`src/rtl/muldiv_pkg.sv`:
```
// Shared definitions for the iterative multiply/divide unit beside EX:
// op encodings, sequencer states and the default operand width.
package muldiv_pkg;

  localparam int XLEN_DEF = 32;

  localparam logic [1:0] MD_MUL   = 2'b00;
  localparam logic [1:0] MD_MULHU = 2'b01;
  localparam logic [1:0] MD_DIVU  = 2'b10;
  localparam logic [1:0] MD_REMU  = 2'b11;

  typedef enum logic [1:0] {
    IDLE = 2'b00,
    RUN  = 2'b01,
    DONE = 2'b10
  } state_e;

endpackage

```
`src/rtl/muldiv_iter_dp.sv`:
```
// One-bit-per-cycle datapath: shift-add multiply and restoring divide sharing
// the {hi,lo} register pair (hi = product high / remainder, lo = product low / quotient).
module muldiv_iter_dp
  import muldiv_pkg::*;
#(
  parameter int XLEN = XLEN_DEF
) (
  input  logic            clk,
  input  logic            rst,
  input  logic            load,
  input  logic            step,
  input  logic            is_div,
  input  logic [XLEN-1:0] rs1,
  input  logic [XLEN-1:0] rs2,
  output logic [XLEN-1:0] hi_nxt,
  output logic [XLEN-1:0] lo_nxt
);

  logic [XLEN-1:0] hi;
  logic [XLEN-1:0] lo;
  logic [XLEN-1:0] opb;

  logic [XLEN:0]   mul_sum;
  logic [XLEN:0]   div_sh;
  logic [XLEN:0]   div_trial;
  logic            div_neg;

  // Multiply keeps the adder carry as bit XLEN so it shifts into hi's MSB.
  assign mul_sum   = {1'b0, hi} + (lo[0] ? {1'b0, opb} : {(XLEN+1){1'b0}});

  // The remainder stays below the divisor, so an XLEN+1-bit trial carries a valid sign.
  assign div_sh    = {hi, lo[XLEN-1]};
  assign div_trial = div_sh - {1'b0, opb};
  assign div_neg   = div_trial[XLEN];

  always_comb begin
    hi_nxt = mul_sum[XLEN:1];
    lo_nxt = {mul_sum[0], lo[XLEN-1:1]};
    if (is_div) begin
      hi_nxt = div_neg ? div_sh[XLEN-1:0] : div_trial[XLEN-1:0];
      lo_nxt = {lo[XLEN-2:0], ~div_neg};
    end
  end

  always_ff @(posedge clk or posedge rst) begin
    if (rst) begin
      hi  <= '0;
      lo  <= '0;
      opb <= '0;
    end else if (load) begin
      hi  <= '0;
      lo  <= rs1;
      opb <= rs2;
    end else if (step) begin
      hi  <= hi_nxt;
      lo  <= lo_nxt;
    end
  end

endmodule

```
`src/rtl/muldiv_seq.sv`:
```
// M-extension sequencer: accepts one op from ID/EX, stalls the pipeline for XLEN
// iterations and releases it in the cycle the registered result is valid.
module muldiv_seq
  import muldiv_pkg::*;
#(
  parameter int XLEN = XLEN_DEF
) (
  input  logic            clk,
  input  logic            rst,
  input  logic            start,
  input  logic [1:0]      op,
  input  logic [XLEN-1:0] rs1,
  input  logic [XLEN-1:0] rs2,
  input  logic            flush,
  output logic            stall,
  output logic            busy,
  output logic            done,
  output logic [XLEN-1:0] result
);

  localparam int CNT_W = $clog2(XLEN);

  state_e          state;
  logic [CNT_W-1:0] count;
  logic [1:0]      op_q;
  logic            accept;
  logic            step;
  logic            last;
  logic [XLEN-1:0] hi_nxt;
  logic [XLEN-1:0] lo_nxt;

  function automatic logic [XLEN-1:0] sel_result(input logic [1:0]      o,
                                                 input logic [XLEN-1:0] hi,
                                                 input logic [XLEN-1:0] lo);
    case (o)
      MD_MULHU, MD_REMU: sel_result = hi;
      default:           sel_result = lo;
    endcase
  endfunction

  assign accept = start & ~flush & (state != RUN);
  assign step   = (state == RUN) & ~flush;
  assign last   = (count == CNT_W'(XLEN - 1));
  // DONE with no new start leaves stall low, releasing the pipeline with the result.
  assign stall  = ~flush & ((start & (state != RUN)) | (state == RUN));

  muldiv_iter_dp #(.XLEN(XLEN)) u_dp (
    .clk    (clk),
    .rst    (rst),
    .load   (accept),
    .step   (step),
    .is_div (op_q[1]),
    .rs1    (rs1),
    .rs2    (rs2),
    .hi_nxt (hi_nxt),
    .lo_nxt (lo_nxt)
  );

  always_ff @(posedge clk or posedge rst) begin
    if (rst) begin
      state  <= IDLE;
      count  <= '0;
      op_q   <= MD_MUL;
      busy   <= 1'b0;
      done   <= 1'b0;
      result <= '0;
    end else if (flush) begin
      state  <= IDLE;
      busy   <= 1'b0;
      done   <= 1'b0;
    end else begin
      case (state)
        RUN: begin
          count <= count + 1'b1;
          if (last) begin
            state  <= DONE;
            busy   <= 1'b0;
            done   <= 1'b1;
            result <= sel_result(op_q, hi_nxt, lo_nxt);
          end
        end
        default: begin
          done <= 1'b0;
          if (start) begin
            state <= RUN;
            busy  <= 1'b1;
            op_q  <= op;
            count <= '0;
          end else begin
            state <= IDLE;
            busy  <= 1'b0;
          end
        end
      endcase
    end
  end

endmodule

```
`config.mk`:
```
export PLATFORM = asap7
export DESIGN_NAME = muldiv_seq
export DESIGN_NICKNAME = d
export VERILOG_FILES = /design/src/rtl/muldiv_pkg.sv /design/src/rtl/muldiv_iter_dp.sv /design/src/rtl/muldiv_seq.sv
export SDC_FILE = /design/constraint.sdc
export NUM_CORES = 1
export LEC_CHECK = 0
export BUFFER_PORTS_ARGS = -buffer_cell BUFx2_ASAP7_75t_R
export CORE_UTILIZATION = 45
export CORNER = WC
export DETAILED_ROUTE_END_ITERATION = 16
export GPL_ROUTABILITY_DRIVEN = 0
export PLACE_DENSITY = 0.65
export SLEW_MARGIN = 20
export SYNTH_ARGS = -nofsm -noshare
export SYNTH_HDL_FRONTEND = slang
export SYNTH_SLANG_ARGS = --single-unit
export TNS_END_PERCENT = 30
```
`constraint.sdc`:
```
# times in ps, capacitances in fF
create_clock -name clk -period 2040 [get_ports clk]
set_input_delay 204 -clock clk [delete_from_list [all_inputs] [get_ports clk]]
set_output_delay 204 -clock clk [all_outputs]
set_load 2 [all_outputs]
```
==> results.json, run 1 <==
{
  "drt-wirelength-per-cell_um": 2.69,
  "hold_violations": 0,
  "cts_num_sinks": 137,
  "instances_no_fill": 1815,
  "grt_max_degree": 82,
  "clockRootBuffer": "BUFx4",
  "critPathLaunchType": "register",
  "dp_hpwl_um": 3670,
  "cts_tree": "built",
  "rsz0062_at_grt": "no",
  "die_w_um": 22.7,
  "nets": 1722,
  "max_slew_margin_pct": 22.8,
  "drt_pass1_iterations": 4,
  "area_growth_pct": 8.13,
  "synth_ff_type": "DFFASRHQNx1",
  "finalWorstPathRequiredPeriod_ps": 1005,
  "peakVddDrop_mv": 0.650,
  "max_freq_mhz": 995,
  "fin_ws_ps": 1035,
  "synthArstFlopShare_pct": 100,
  "cts_resized": 0,
  "clkSlewWorstSetupHoldPaths_ps": 24,
  "start_util_pct": 45.5,
  "grt.overflow.total": 0,
  "cp-end-kind": "register",
  "grt_pass1_vias": 13000,
  "worstSetupPathType": "reg -> reg",
  "cts_setup_buffers": 0,
  "critPathArrivalTime_ps": 1102,
  "htree_levels": 4,
  "viasPerCell": 8.17,
  "p_per_area_mw_per_mm2": 1880,
  "clk_latency_ps": 131,
  "vias": 14800,
  "ys_warn_count": 1,
  "final_util_pct": 49.2,
  "ios": 105,
  "drive_gt1_share_pct": 40.7,
  "rows": 76,
  "power_leakage_nw": 2280,
  "ys_seq_area_share_pct": 26.9,
  "final_area_um2": 209,
  "required_ps": 2137,
  "post_dp_cell_area_um2": 202,
  "postSynthAreaPerCell_um2": 0.129,
  "max_slew.worst_pin.slew_ps": 247,
  "drtIter0Drc": 499,
  "numCtsBuffers": 17,
  "die_area_um2": 516,
  "maxSlewViolCount": 0,
  "place_ws_ps": 1044,
  "drcViolationCount": 0,
  "fp.dieH_um": 22.7,
  "max_cap_viol_count": 0,
  "cts.hold.buffers_added": 0,
  "diodes": 0,
  "grt_usage_pct": 11.4,
  "ctsLongestPathBuffers": 2,
  "final_cell_mix": "DFFASRHQNx1 (137), TIEHIx1 (137), INVx1 (133)",
  "synth_cell_types": 45,
  "grt_pass1_wl_um": 7360,
  "wirelength_um": 4890,
  "dp.cells": 1777,
  "crit_fanout": 35,
  "setup-tns-final_ps": 0,
  "worstHoldPathType": "in -> async",
  "port-buffer-count": 104,
  "final.period_utilization_pct": 49.3,
  "synth_cells": 1495,
  "ant_nets": 0,
  "core_area_um2": 424,
  "netlist_area_um2": 193,
  "synth-seq-cells": 137,
  "finalSetupViolations": 0,
  "finalClockSkew_ps": 9.09,
  "status": "complete, no violations"
}
## worst paths after layout
check,slack (ps),to,from,cells after the start
worst max-delay path,1035,result[22],u_dp.hi[12],12
worst min-delay path,81,result[26],rst,2
worst max register to register,1035,result[22],u_dp.hi[12],12
worst min register to register,84,result[17],result[17],1
max in group asynchronous,1757,u_dp.hi[9],rst,4
min in group clk,84,result[17],result[17],1
## per-layer routing
metal | track usage [%] | vias up | wire, um
M7 | 0 | - | 0
M6 | 0 | 0 | 0
M5 | 2.05 | 0 | 71
M4 | 2.65 | 66 | 557
M3 | 21.5 | 1040 | 2260
M2 | 29.8 | 8365 | 2000
M1 | - | 5358 | -
## through the flow
| step | hold WS (ps) | total power, mW |
|---|---|---|
| final | 80.7 | 0.392 |
| after global routing | 69.4 | 0.406 |
| after CTS | 84.5 | 0.388 |
| after detailed placement | 84.6 | 0.326 |
| after floorplan | 80.7 | 0.306 |
| after global placement | 84.0 | 0.324 |
## cell type report
| cell class | instances | area [um^2] |
|---|---|---|
| clock inverter | 8 | 0.744 |
| fill | 2260 | 215 |
| multi-input combinational | 1089 | 124 |
| sequential | 137 | 51.9 |
| timing repair buffer | 128 | 10.7 |
| tie | 137 | 5.99 |
| clock buffer | 24 | 4.32 |
| tap | 152 | 4.43 |
| inverter | 140 | 6.25 |
## cell usage after synthesis, types with 8 or more instances
cell type / count / area, um^2
BUFx6f: 10 / 1.46
BUFx3: 20 / 1.75
AO221x1: 33 / 4.81
OA211x2: 32 / 3.73
OA22x2: 9 / 1.31
AND3x1: 65 / 5.69
BUFx2: 93 / 6.78
AO22x1: 19 / 2.49
XNOR2x2: 98 / 15.7
INVx1: 136 / 5.95
AOI21x1: 23 / 2.68
NAND2x1: 79 / 6.91
OR4x1: 12 / 1.22
OAI22x1: 20 / 2.92
OAI21x1: 17 / 1.98
AND4x1: 13 / 1.33
XOR2x2: 25 / 4.01
NOR2x1: 68 / 5.95
AOI221x1: 17 / 3.47
DFFASRHQNx1: 137 / 51.9
OR2x2: 67 / 5.86
AO32x1: 28 / 3.27
AOI211x1: 11 / 1.92
AO21x1: 108 / 9.45
OA31x2: 8 / 1.75
MAJx2: 29 / 3.81
AND2x2: 113 / 9.89
OR3x1: 27 / 2.36
AO222x2: 18 / 3.15
OA21x2: 98 / 10.0
XNOR2x1: 16 / 2.80
## sequential cells by signal, indices dropped and copies added (netlist names)
signal and flops:
result 32, u_dp.hi 32, u_dp.lo 32, u_dp.opb 32, count 5, op_q 2
done 1, state 1
## critical path: stages (launching register included)
cell and delay (ps):
DFFASRHQNx1 147, INVx1 99, AO22x1 69, AO221x1 44, AO22x1 40, AO21x2 52, AO211x2 43, XNOR2x1 103
BUFx2 148, AND5x1 96, XNOR2x1 38, AND3x1 46, OA31x2 41
## power breakdown
| group | switching [mW] | total, mW | internal (mW) |
|---|---|---|---|
| combinational | 0.110 | 0.232 | 0.120 |
| clock | 0.0270 | 0.0625 | 0.0353 |
| sequential | 0.0288 | 0.0980 | 0.0689 |
| total | 0.166 | 0.392 | 0.224 |
## cell families (layout without fill, tap and decap cells)
| kind of cell | after synthesis | in the layout | share of synthesized area, % |
|---|---|---|---|
| xor+xnor | 139 | 139 | 11.7 |
| buf+inv | 268 | 300 | 8.67 |
| simple gates | 463 | 463 | 21.8 |
| fa+ha+maj | 31 | 31 | 2.18 |
| flops | 137 | 137 | 26.9 |
| other cells | 1 | 137 | 0.0226 |
| compound gates | 456 | 456 | 28.8 |
No activity file was read; power rests on OpenSTA's default activity.
==> inputs of run 2 (changes only) <==
Settings changed: PLACE_DENSITY 0.65 to 0.68.
Clock period 2040 ps to 870 ps, I/O delays scaled along.
==> run 2 against run 1 <==
Against the previous run: worst setup slack lost 980 ps; register-to-register slack worse by 980 ps; hold slack worse by 69 ps; critical path depth up 2; utilization increased by 1.6 points; cell count grew 5.3%; critical path type unchanged; critical endpoint is now result[10].
==> results.json, run 2 (same netlist as run 1, synthesis figures left out) <==
{
  "ios": 105,
  "crit_fanout": 36,
  "critPathLaunch": "u_dp.opb[0]",
  "max_freq_mhz": 1230,
  "vias": 15300,
  "cts_num_sinks": 137,
  "ff2ff_setup_slack_ps": 57,
  "drt-wirelength-per-cell_um": 2.59,
  "grt_usage_pct": 11.6,
  "drcViolationCount": 0,
  "grt_pass1_vias": 13400,
  "critPathArrivalTime_ps": 904,
  "fin_ws_ps": 56.7,
  "dp.cells": 1812,
  "wirelength_um": 4950,
  "drive_gt1_share_pct": 43.9,
  "ctsLongestPathBuffers": 2,
  "finalPower_uw": 927,
  "finalSetupViolations": 0,
  "ff2ff_path_depth": 14,
  "final_cell_mix": "BUFx2 (213), DFFASRHQNx1 (137), TIEHIx1 (137)",
  "start_util_pct": 45.5,
  "final_area_um2": 216,
  "final_util_pct": 50.8,
  "port-buffer-count": 104,
  "worst_hold_slack_ps": 11.9,
  "max_slew.worst_pin.slew_ps": 237,
  "ant_nets": 0,
  "drtIter0Drc": 431,
  "reg2reg_to": "result[10]",
  "rows": 76,
  "drt-m2-wl_um": 1970,
  "cts_resized": 0,
  "max_slew_margin_pct": 25.9,
  "diodes": 0,
  "r2r_start": "u_dp.opb[0]",
  "whs_path_depth": 4,
  "worstHoldPathType": "in -> reg",
  "grt.overflow.total": 0,
  "nets": 1818,
  "worstSetupPathType": "reg -> reg",
  "final_common_cell": "BUFx2",
  "die_w_um": 22.7,
  "critPathMaxStageDelay_ps": 114,
  "cts.hold.buffers_added": 66,
  "required_ps": 960,
  "p_per_area_mw_per_mm2": 4300,
  "final.period_utilization_pct": 93.5,
  "setup-tns-final_ps": 0,
  "numCtsBuffers": 17,
  "cts_setup_buffers": 0,
  "clockRootBuffer": "BUFx4",
  "fp.dieH_um": 22.7,
  "area_growth_pct": 11.5,
  "clkSlewWorstSetupHoldPaths_ps": 27,
  "max_cap_viol_count": 0,
  "grt_max_degree": 100,
  "finalWorstPathRequiredPeriod_ps": 813,
  "drt_pass1_iterations": 4,
  "core_area_um2": 424,
  "htree_levels": 4,
  "endpoint": "result[10]",
  "grt_pass1_wl_um": 7520,
  "instances_no_fill": 1911,
  "clk_latency_ps": 131,
  "die_area_um2": 516,
  "cp_num_buf_inv": 2,
  "critPathLaunchType": "register",
  "viasPerCell": 8.00,
  "place_ws_ps": 77.8,
  "power_leakage_nw": 2350,
  "slowest_stage": "DFFASRHQNx1",
  "crit_family": "compound AO/OA/AOI/OAI gates",
  "path_cells": "INVx1 > AND2x2 > FAx1 > MAJx2 > OA211x2 > OR2x2 > AO21x2 > AO211x2 > XNOR2x1 > BUFx5 > AND3x1 > XNOR2x2 > OA21x2 > AOI221x1",
  "maxSlewViolCount": 0,
  "m4_length_um": 621,
  "status": "complete, no violations",
  "dr_wl_m3_um": 2290,
  "rsz0062_at_grt": "no",
  "cp-end-kind": "register",
  "worst-path-stages": 14,
  "peakVddDrop_mv": 2.01,
  "dp_hpwl_um": 3730,
  "finalClockSkew_ps": 8.52,
  "post_dp_cell_area_um2": 205,
  "hold_violations": 0,
  "cts_tree": "built"
}
==> run 2: metal layers <==
metal / vias up / track usage (%) / part of all wire (%)
M5: 0 / 2.03 / 1.5
M4: 73 / 2.48 / 13
M1: 5550 / - / -
M2: 8510 / 30.1 / 40
M6: 0 / 0 / 0
M7: - / 0 / 0
M3: 1158 / 22.2 / 46
==> run 2: layout make-up <==
type | instances | area, um^2
multi-input cells | 1089 | 124
inverters | 140 | 6.25
repair buffers | 224 | 16.7
tie cells | 137 | 5.99
fillers | 2193 | 209
clock buffers | 19 | 3.75
well taps | 152 | 4.43
flip-flops and latches | 137 | 51.9
clock inverters | 13 | 1.95
==> run 2: worst min path at each step <==
stage	start	end	slack, ps
6_report	rs2[2]	u_dp.opb[2]	12
5_1_grt	rs2[2]	u_dp.opb[2]	3
4_1_cts	rs1[31]	u_dp.lo[31]	3
3_5_place_dp	result[12]	result[12]	86
3_3_place_gp	result[12]	result[12]	84
2_1_floorplan	result[12]	result[12]	81
==> run 2: power by group <==
group,switching [mW],internal [mW]
sequential,0.0475,0.161
combinational,0.281,0.288
clock,0.0701,0.0778
total,0.398,0.527
==> run 2: worst reg2reg max path, delay by kind of cell, from the launching register on <==
kind / cells / stage delay [ps]
AOI/OAI and AO/OA: 5 / 224
and+or+nand+nor: 3 / 155
DFF: 1 / 114
buffers and inverters: 2 / 105
adders and majority gates: 2 / 95
xor gates and xnor gates: 2 / 79
==> inputs of run 3 (changes only) <==
Settings changed: MAX_ROUTING_LAYER set to M5.
==> run 3 against run 2 <==
Against the previous run: power grew 0.31%; hold slack lost 0.50 ps; highest routed layer unchanged; combinational power is essentially flat; clock power is essentially flat; largest power group unchanged; critical path type unchanged.
==> results.json, run 3 (same netlist as run 1, synthesis figures left out) <==
{
  "max_cap_viol_count": 0,
  "setup-tns-final_ps": 0,
  "dp_hpwl_um": 3780,
  "clkSlewWorstSetupHoldPaths_ps": 24,
  "worstHoldPathType": "in -> reg",
  "finalWorstPathRequiredPeriod_ps": 820,
  "dp.cells": 1807,
  "finalSetupViolations": 0,
  "crit_fanout": 36,
  "status": "complete, no violations",
  "drt_pass1_iterations": 4,
  "ff2ff_path_depth": 14,
  "finalClockSkew_ps": 7.97,
  "vias": 15400,
  "final_cell_mix": "BUFx2 (209), DFFASRHQNx1 (137), TIEHIx1 (137)",
  "hp-start": "rs2[2]",
  "critPathMaxStageDelay_ps": 112,
  "peakVddDrop_mv": 1.79,
  "drt-wirelength-per-cell_um": 2.62,
  "drt-m2-wl_um": 1990,
  "drtIter0Drc": 373,
  "htree_levels": 4,
  "fp.dieH_um": 22.7,
  "ios": 105,
  "p_per_area_mw_per_mm2": 4330,
  "rows": 76,
  "power_leakage_nw": 2350,
  "required_ps": 961,
  "finalPower_uw": 930,
  "hold_violations": 0,
  "max_freq_mhz": 1220,
  "die_area_um2": 516,
  "whs_path_depth": 4,
  "fin_ws_ps": 50.1,
  "instances_no_fill": 1906,
  "maxSlewViolCount": 0,
  "reg2reg_to": "result[8]",
  "dr_wl_m3_um": 2330,
  "nets": 1813,
  "port-buffer-count": 104,
  "critPathArrivalTime_ps": 911,
  "slowest_stage": "DFFASRHQNx1",
  "worst_hold_slack_ps": 11.4,
  "grt_pass1_vias": 13300,
  "cp_num_buf_inv": 2,
  "cp-end-kind": "register",
  "start_util_pct": 45.5,
  "grt_usage_pct": 15.1,
  "clk_latency_ps": 130,
  "final_common_cell": "BUFx2",
  "crit_family": "compound AO/OA/AOI/OAI gates",
  "clockRootBuffer": "BUFx4",
  "wirelength_um": 5000,
  "r2r_start": "u_dp.opb[0]",
  "place_ws_ps": 60.9,
  "ctsLongestPathBuffers": 2,
  "numCtsBuffers": 17,
  "cts_tree": "built",
  "path_cells": "INVx1 > AND2x2 > FAx1 > MAJx2 > OA211x2 > OR2x2 > AO21x2 > AO211x2 > XNOR2x1 > BUFx6f > AND3x1 > XNOR2x2 > OA21x2 > AOI221x1",
  "final.period_utilization_pct": 94.2,
  "cts_setup_buffers": 0,
  "grt_pass1_wl_um": 7500,
  "ant_nets": 0,
  "max_slew.worst_pin.slew_ps": 231,
  "drcViolationCount": 0,
  "viasPerCell": 8.06,
  "grt.overflow.total": 0,
  "worstSetupPathType": "reg -> reg",
  "m4_length_um": 611,
  "area_growth_pct": 11.2,
  "core_area_um2": 424,
  "ff2ff_setup_slack_ps": 50,
  "die_w_um": 22.7,
  "critPathLaunchType": "register",
  "drive_gt1_share_pct": 43.8,
  "rsz0062_at_grt": "no",
  "grt_max_degree": 100,
  "diodes": 0,
  "max_slew_margin_pct": 27.8,
  "hold_end": "u_dp.opb[2]",
  "cts_num_sinks": 137
}
## run 3: cell count changes in the layout (fill, tap and decap cells not counted)
cell	delta
BUFx5	-1
INVx4	+1
CKINVDCx5p33	-2
BUFx10	+2
BUFx2	-4
INVx6	-2
BUFx6f	+1
INVx3	-1
INVx5	+1
## run 3: layout make-up
cell class	count	area [um^2]
Clock buffer	22	4.23
Clock inverter	10	1.20
Fill cell	2222	210
Inverter	140	6.25
Multi-Input combinational cell	1089	124
Sequential cell	137	51.9
Tap cell	152	4.43
Tie cell	137	5.99
Timing Repair Buffer	219	16.4
## run 3: how the worst max path moves through the flow
stage | start | end | slack [ps] | depth (start not counted)
floorplan | u_dp.lo[0] | result[21] | 3 | 19
global placement | u_dp.opb[0] | result[29] | 72 | 14
detailed placement | u_dp.opb[0] | result[10] | 61 | 14
CTS | u_dp.opb[0] | result[8] | 58 | 14
global route | u_dp.opb[0] | result[8] | 28 | 14
finish | u_dp.opb[0] | result[8] | 50 | 14
## run 3: report_power, final
| part | switching (mW) | internal, mW | total, mW |
|---|---|---|---|
| clock | 0.0668 | 0.0841 | 0.151 |
| sequential | 0.0496 | 0.161 | 0.211 |
| combinational | 0.279 | 0.287 | 0.568 |
## run 3: routing by layer
| metal | part of all wire, % | GRT usage, % | vias to the layer above |
|---|---|---|---|
| M1 | - | - | 5539 |
| M2 | 40 | 30.0 | 8614 |
| M3 | 47 | 22.3 | 1141 |
| M4 | 12 | 2.63 | 66 |
| M5 | 1.3 | 1.83 | 0 |
| M6 | 0 | - | 0 |
| M7 | 0 | - | - |
## run 3: worst reg2reg max path, delay by kind of cell (launching register included)
| family | cells | stage delay (ps) |
|---|---|---|
| AO/OA/AOI/OAI | 5 | 222 |
| XOR/XNOR | 2 | 85 |
| adder cells (fa/ha/maj) | 2 | 93 |
| buffers and inverters | 2 | 113 |
| flip-flops | 1 | 112 |
| AND/OR/NAND/NOR | 3 | 156 |
## run 3: what timing repair did
action | in CTS | in global routing
hold endpoints to repair | 71 | 2
hold buffers | 65 | 2
gates resized for setup | 0 | 0
## run 3: per-stage QoR
step                utilization [%]  instance area [um^2]
detailed placement             48.2                   205
global route                   50.6                   215
floorplan                         -                   199
finish                         50.6                   215
global placement               48.2                   205
CTS                            50.6                   215
